### src/rtl/c2sif_responder.sv
// c2sif responder: 4-phase req/ack target that replays each packet as word beats on a valid/ready bus.
// Optional per-beat bus timeout enabled by defining C2SIF_RESP_TIMEOUT_EN.
module c2sif_responder #(
  parameter int DATA_SIZE = 8,
  parameter int TIMEOUT   = 1024
) (
  input  logic                   clk,
  input  logic                   rst_n,
  input  logic                   c2s_req,
  input  logic [31:0]            c2s_id,
  input  logic [31:0]            c2s_fn,
  input  logic [31:0]            c2s_addr,
  input  logic [32*DATA_SIZE-1:0] c2s_data,
  output logic [31:0]            c2s_ret,
  output logic                   c2s_ack,
  output logic                   bus_req,
  output logic                   bus_we,
  output logic [31:0]            bus_addr,
  output logic [31:0]            bus_wdata,
  input  logic                   bus_ack,
  input  logic [31:0]            bus_rdata
);

  localparam int IW = (DATA_SIZE > 1) ? $clog2(DATA_SIZE) : 1;
  localparam logic [31:0] FN_WRITE1 = 32'd1;
  localparam logic [31:0] FN_READ1  = 32'd2;
  localparam logic [31:0] FN_WRITEN = 32'd3;

  typedef enum logic [1:0] {IDLE, EXEC, BUS, ACK} state_t;

  state_t          state_q, state_n;
  logic            sync1_q, req_s;
  logic [31:0]     fn_q, fn_n;
  logic [29:0]     addr_q, addr_n;
  logic [31:0]     data_q [DATA_SIZE];
  logic [31:0]     data_n [DATA_SIZE];
  logic [IW-1:0]   beat_q, beat_n, beat_inc;
  logic            ack_n, bus_req_n, bus_we_n;
  logic [31:0]     ret_n, bus_addr_n, bus_wdata_n;
  logic            last_beat, tmo_hit;
  logic            unused_bits;

  // id only identifies the packet to the initiator; addr[1:0] never reach the word bus
  assign unused_bits = ^{c2s_id, c2s_addr[1:0]};

  assign beat_inc  = beat_q + IW'(1);
  assign last_beat = (fn_q != FN_WRITEN) || (beat_q == IW'(DATA_SIZE - 1));

`ifdef C2SIF_RESP_TIMEOUT_EN
  localparam int TW = $clog2(TIMEOUT + 1);
  logic [TW-1:0] tmo_q, tmo_n;
  assign tmo_hit = !bus_ack && (tmo_q == TW'(TIMEOUT - 1));
`else
  localparam int unused_timeout = TIMEOUT;
  assign tmo_hit = 1'b0;
`endif

  always_ff @(posedge clk or negedge rst_n) begin
    if (!rst_n) state_q <= IDLE;
    else        state_q <= state_n;
  end

  always_comb begin
    state_n = state_q;
    case (state_q)
      IDLE: if (req_s) state_n = EXEC;
      EXEC: begin
        if (fn_q == FN_WRITE1 || fn_q == FN_READ1 || fn_q == FN_WRITEN) state_n = BUS;
        else state_n = ACK;
      end
      BUS:  if ((bus_ack && last_beat) || tmo_hit) state_n = ACK;
      ACK:  if (!req_s) state_n = IDLE;
      default: state_n = IDLE;
    endcase
  end

  // Next values for the registered outputs and latched packet; everything holds by default.
  always_comb begin
    fn_n        = fn_q;
    addr_n      = addr_q;
    data_n      = data_q;
    beat_n      = beat_q;
    ack_n       = c2s_ack;
    ret_n       = c2s_ret;
    bus_req_n   = bus_req;
    bus_we_n    = bus_we;
    bus_addr_n  = bus_addr;
    bus_wdata_n = bus_wdata;
`ifdef C2SIF_RESP_TIMEOUT_EN
    tmo_n       = tmo_q;
`endif
    case (state_q)
      IDLE: begin
        if (req_s) begin
          fn_n   = c2s_fn;
          addr_n = c2s_addr[31:2];
          beat_n = '0;
          for (int i = 0; i < DATA_SIZE; i++) data_n[i] = c2s_data[32*i +: 32];
        end
      end
      EXEC: begin
        case (fn_q)
          FN_WRITEN:                   ret_n = 32'(DATA_SIZE);
          32'd0, FN_WRITE1, FN_READ1:  ret_n = 32'd0;
          default:                     ret_n = 32'hFFFF_FFFF;
        endcase
        if (fn_q == FN_WRITE1 || fn_q == FN_READ1 || fn_q == FN_WRITEN) begin
          bus_req_n   = 1'b1;
          bus_we_n    = (fn_q != FN_READ1);
          bus_addr_n  = {addr_q, 2'b00};
          bus_wdata_n = data_q[0];
`ifdef C2SIF_RESP_TIMEOUT_EN
          tmo_n       = '0;
`endif
        end else begin
          ack_n = 1'b1;
        end
      end
      BUS: begin
        if (bus_ack) begin
          if (fn_q == FN_READ1) ret_n = bus_rdata;
          if (last_beat) begin
            bus_req_n = 1'b0;
            ack_n     = 1'b1;
          end else begin
            beat_n      = beat_inc;
            bus_addr_n  = {addr_q + 30'(beat_inc), 2'b00};
            bus_wdata_n = data_q[beat_inc];
`ifdef C2SIF_RESP_TIMEOUT_EN
            tmo_n       = '0;
`endif
          end
        end else if (tmo_hit) begin
          bus_req_n = 1'b0;
          ret_n     = 32'hFFFF_FFFE;
          ack_n     = 1'b1;
        end else begin
`ifdef C2SIF_RESP_TIMEOUT_EN
          tmo_n = tmo_q + TW'(1);
`endif
        end
      end
      ACK: if (!req_s) ack_n = 1'b0;
      default: ;
    endcase
  end

  always_ff @(posedge clk or negedge rst_n) begin
    if (!rst_n) begin
      sync1_q   <= 1'b0;
      req_s     <= 1'b0;
      fn_q      <= '0;
      addr_q    <= '0;
      beat_q    <= '0;
      c2s_ack   <= 1'b0;
      c2s_ret   <= '0;
      bus_req   <= 1'b0;
      bus_we    <= 1'b0;
      bus_addr  <= '0;
      bus_wdata <= '0;
      for (int i = 0; i < DATA_SIZE; i++) data_q[i] <= '0;
`ifdef C2SIF_RESP_TIMEOUT_EN
      tmo_q     <= '0;
`endif
    end else begin
      sync1_q   <= c2s_req;
      req_s     <= sync1_q;
      fn_q      <= fn_n;
      addr_q    <= addr_n;
      beat_q    <= beat_n;
      c2s_ack   <= ack_n;
      c2s_ret   <= ret_n;
      bus_req   <= bus_req_n;
      bus_we    <= bus_we_n;
      bus_addr  <= bus_addr_n;
      bus_wdata <= bus_wdata_n;
      data_q    <= data_n;
`ifdef C2SIF_RESP_TIMEOUT_EN
      tmo_q     <= tmo_n;
`endif
    end
  end

endmodule
### config.mk
export PLATFORM = asap7
export DESIGN_NAME = c2sif_responder
export DESIGN_NICKNAME = d
export VERILOG_FILES = /design/src/rtl/c2sif_responder.sv
export SDC_FILE = /design/constraint.sdc
export NUM_CORES = 1
export LEC_CHECK = 0
export BUFFER_PORTS_ARGS = -buffer_cell BUFx2_ASAP7_75t_R
export CORE_MARGIN = 1.2
export CORE_UTILIZATION = 54
export CORNER = BC
export CTS_CLUSTER_SIZE = 28
export DETAILED_ROUTE_END_ITERATION = 8
export PLACE_DENSITY_LB_ADDON = 0.15
export RECOVER_POWER = 25
export SETUP_SLACK_MARGIN = 10.0
export SYNTH_ARGS = -nofsm -noshare
export SYNTH_HDL_FRONTEND = slang
export SYNTH_SLANG_ARGS = --single-unit
### constraint.sdc
# times in ps, capacitances in fF
create_clock -name clk -period 456 [get_ports clk]
set_clock_uncertainty 5 [all_clocks]
set_input_delay 22.8 -clock clk [delete_from_list [all_inputs] [get_ports clk]]
set_output_delay 22.8 -clock clk [all_outputs]
set_load 1 [all_outputs]
==> summary.md <==
| Metric | Value |
|---|---|
| GRT Overall Usage | `0.143` |
| Util after Layout | `0.825` |
| DRC violations left | `0` |
| Crit path buffers/inverters | `3` |
| # rows | `87` |
| PwrDens | `18100 nW/µm²` |
| Pleak | `0.229 µW` |
| Power consumption | `8340 µW` |
| Chip height | `26.2 µm` |
| Slew headroom | `-0.164` |
| Ports | `487` |
| Final ANT Viol Nets | `0` |
| IO Port Bufs | `450` |
| Yosys cell types | `36` |
| YS warnings | `1` |
| Die ar. | `just under 700 µm²` |
| GPL Wtd Cong | `0.594` |
| First-pass GRT wire length | `12700 µm` |
| Share of synthesized flip-flops with an asynchronous set or reset | `1.00` |
| Area growth, synth to finish | `50.4%` |
| GR Util M2 | `0.326` |
| Final worst slack | `74.5 ps` |
| Sink Count | `422` |
| H-tree Lvls | `1` |
| Max IR drop VDD | `~6 mV` |
| Vias per cell | `7.01` |
| Top cell type's share of synthesized area | `0.522` |
| Kind of critical path | `reg -> reg` |
| Synth Flop Type | `DFFASRHQNx1` |
| Post-Syn Instances | `just over 2000` |
| Crit start category | `flop` |
| Most used routing layer | `M2` |
| Slowest-stage cell, CP | `OR5x1` |
| Place WS | `81.0 ps` |
| Share of layout cells above drive strength 1 | `0.520` |
| Avg Inst Size Synth | `0.148 µm²` |
| Later-pin clock latency in the skew report | `76 ps` |
| FMAX | `2.62 GHz` |
| RSZ-0062 raised after global routing | `false` |
| Dpl cell area | `355 µm²` |
| Number of post-CTS setup repair buffers | `0` |
| CTS tree | `built` |
| Largest net degree at the start of global routing | `86` |
| Post-DP HPWL | `5460 µm` |
| # diodes | `0` |
| Biggest area consumer among synthesized cells | `DFFASRHQNx1` |
| Finish-stage setup viols | `0` |
| Failing checks | `slew limit` |
| Req. time, crit path | `approximately 510 ps` |
| Fin area | `between 400 and 500 µm²` |
| Via Count | `between 30000 and 40000` |
| CP Max Fanout | `34` |
| CTS root buf | `BUFx8` |
| 1st-pass router iterations | `5` |
| Final Cycle Share | `0.837` |
| Final hold violation count | `0` |
| Fillers | `1869` |
| Synth area leaders | `DFFASRHQNx1 52%, AO21x1 11%, NOR2x1 7.4%` |
| Clk slew on worst S/H paths | `18 ps` |
| Final slew viol count | `93` |
| Post-route setup TNS | `0 ps` |
| Arr. time, crit path | `~430 ps` |
| Hold WC Path Type | `in -> reg` |
| Wire length per cell | `2.43 µm` |
| Hold-fix buffers at CTS | `609` |
| MaxCap Viol Count | `0` |
| Post-Syn Area | `between 300 and 400 µm²` |
| M4 Use GR | `0.0455` |
| Vias in the first global route | `23827` |
| GR M3 Demand/Resource | `0.300` |
| CP Capture Type | `flop` |
| Min Tclk post-route | `approximately 380 ps` |
| Post-synthesis sequential area ratio | `0.522` |
| Number of synthesized register bits | `422` |
| Die X | `26.2 µm` |
| Final wirelength | `10600 µm` |
| Clock Tree Buf Depth | `3` |
| Layout Nets | `roughly 4600` |
| Core area | `558 µm²` |
| Starting Density | `0.549` |
| Worst-Margin Slew | `373 ps` |
| DR iter-0 viols | `between 900 and 1000` |
| Cell Chain, Critical Path | `BUFx3 -> NAND2x1 -> FAx1 -> INVx1 -> FAx1 -> INVx1 -> OR5x1 -> OR5x1 -> OR3x1 -> XOR2x2 -> OA21x2` |
| Max stage delay on crit path | `63 ps` |
| GR Overflow Total | `0` |
| CTS Buf Count | `23` |
| Status | `complete, but fails checks` |
| CP delay by family, top | `simple AND/OR/NAND/NOR gates` |
## synthesized netlist by cell type, types with 2 or more instances
cell	n
AO21x1	387
OA22x2	16
AO32x1	4
AND2x2	93
DFFASRHQNx1	422
NAND2x1	161
BUFx2	148
AO22x1	9
XOR2x2	12
AOI211x1	10
OA21x2	107
NOR2x1	258
AND3x1	18
OR2x2	6
AOI21x1	9
OA211x2	73
AO211x2	6
OR5x1	2
BUFx3	2
OR3x1	80
BUFx6f	3
AND4x1	22
FAx1	2
OAI21x1	24
OAI22x1	4
OR4x1	12
XNOR2x2	12
INVx1	165
## cell type report
class                      instances  area (µm²)  area share
clock buffer                      33        8.56      0.0186
clock inverter                     7       0.860     0.00187
inverter                         167        7.38      0.0160
multi-input combinational       1330         127       0.277
sequential                       422         160       0.347
tap                              174        5.07      0.0110
tie                              424        18.5      0.0403
timing repair buffer            1805         133       0.288
## cell usage in the layout, fill, tap and decap left out, types with 24 or more instances in the layout
master       count
BUFx2         1782
DFFASRHQNx1    422
TIEHIx1        422
AO21x1         386
NOR2x1         258
INVx1          165
NAND2x1        161
OA21x2         107
AND2x2          93
OR3x1           79
OA211x2         73
OAI21x1         24
## power by group
part	switching [µW]	internal (µW)	leakage [µW]
clock	510	535	0.00889
combinational	1970	2400	0.171
sequential	560	2360	0.0489
## routing by layer
layer,part of all wire,routed length [µm]
M5,0.049,521
M2,0.27,2810
M6,0.000094,1
M3,0.52,5500
M4,0.17,1750
M7,0.00038,4
## registers in the layout (all words and copies together) (netlist names)
signal     count
state_q        2
c2s_ack        1
fn_q          32
bus_req        1
data_q       256
sync1_q        1
bus_we         1
beat_q         3
addr_q        30
req_s          1
bus_wdata     32
bus_addr      30
c2s_ret       32
## cell families (layout without fill, tap and decap cells)
logic type               Yosys count  in the layout  synth area share
AND/OR/NAND/NOR                  653            653             0.189
AO/OA/AOI/OAI                    651            651             0.213
flip-flops                       422            422             0.522
buffers and inverters            321           2012            0.0617
XOR/XNOR                          24             24            0.0126
adder cells (fa/ha/maj)            2              2           0.00133
other                              2            424          0.000286
## tightest hold or removal path, cell delays in order
cell and delay, ps:
BUFx2 11, BUFx2 12, BUFx2 12, AND2x2 14, BUFx2 13, AO21x1 12
## metrics by stage
step                hold slack, ps  cells
floorplan                    0.897   2497
global placement              21.3   2999
detailed placement            21.1   2999
CTS                          -42.6   3648
global route                -0.423   4362
finish                       0.984   4362
## worst paths after layout
| path | slack (ps) | start | cells after the start | to |
|---|---|---|---|---|
| setup / recovery | 74 | beat_q[0] | 11 | bus_addr[28] |
| hold / removal | 1 | c2s_data[236] | 6 | data_q[12] |
| setup reg to reg | 74 | beat_q[0] | 11 | bus_addr[28] |
| hold reg to reg | 25 | sync1_q | 1 | req_s |
| max in group asynchronous | 282 | rst_n | 6 | data_q[76] |
| min in group asynchronous | 45 | rst_n | 6 | bus_addr[15] |
Power figures use the tool's default switching activity.
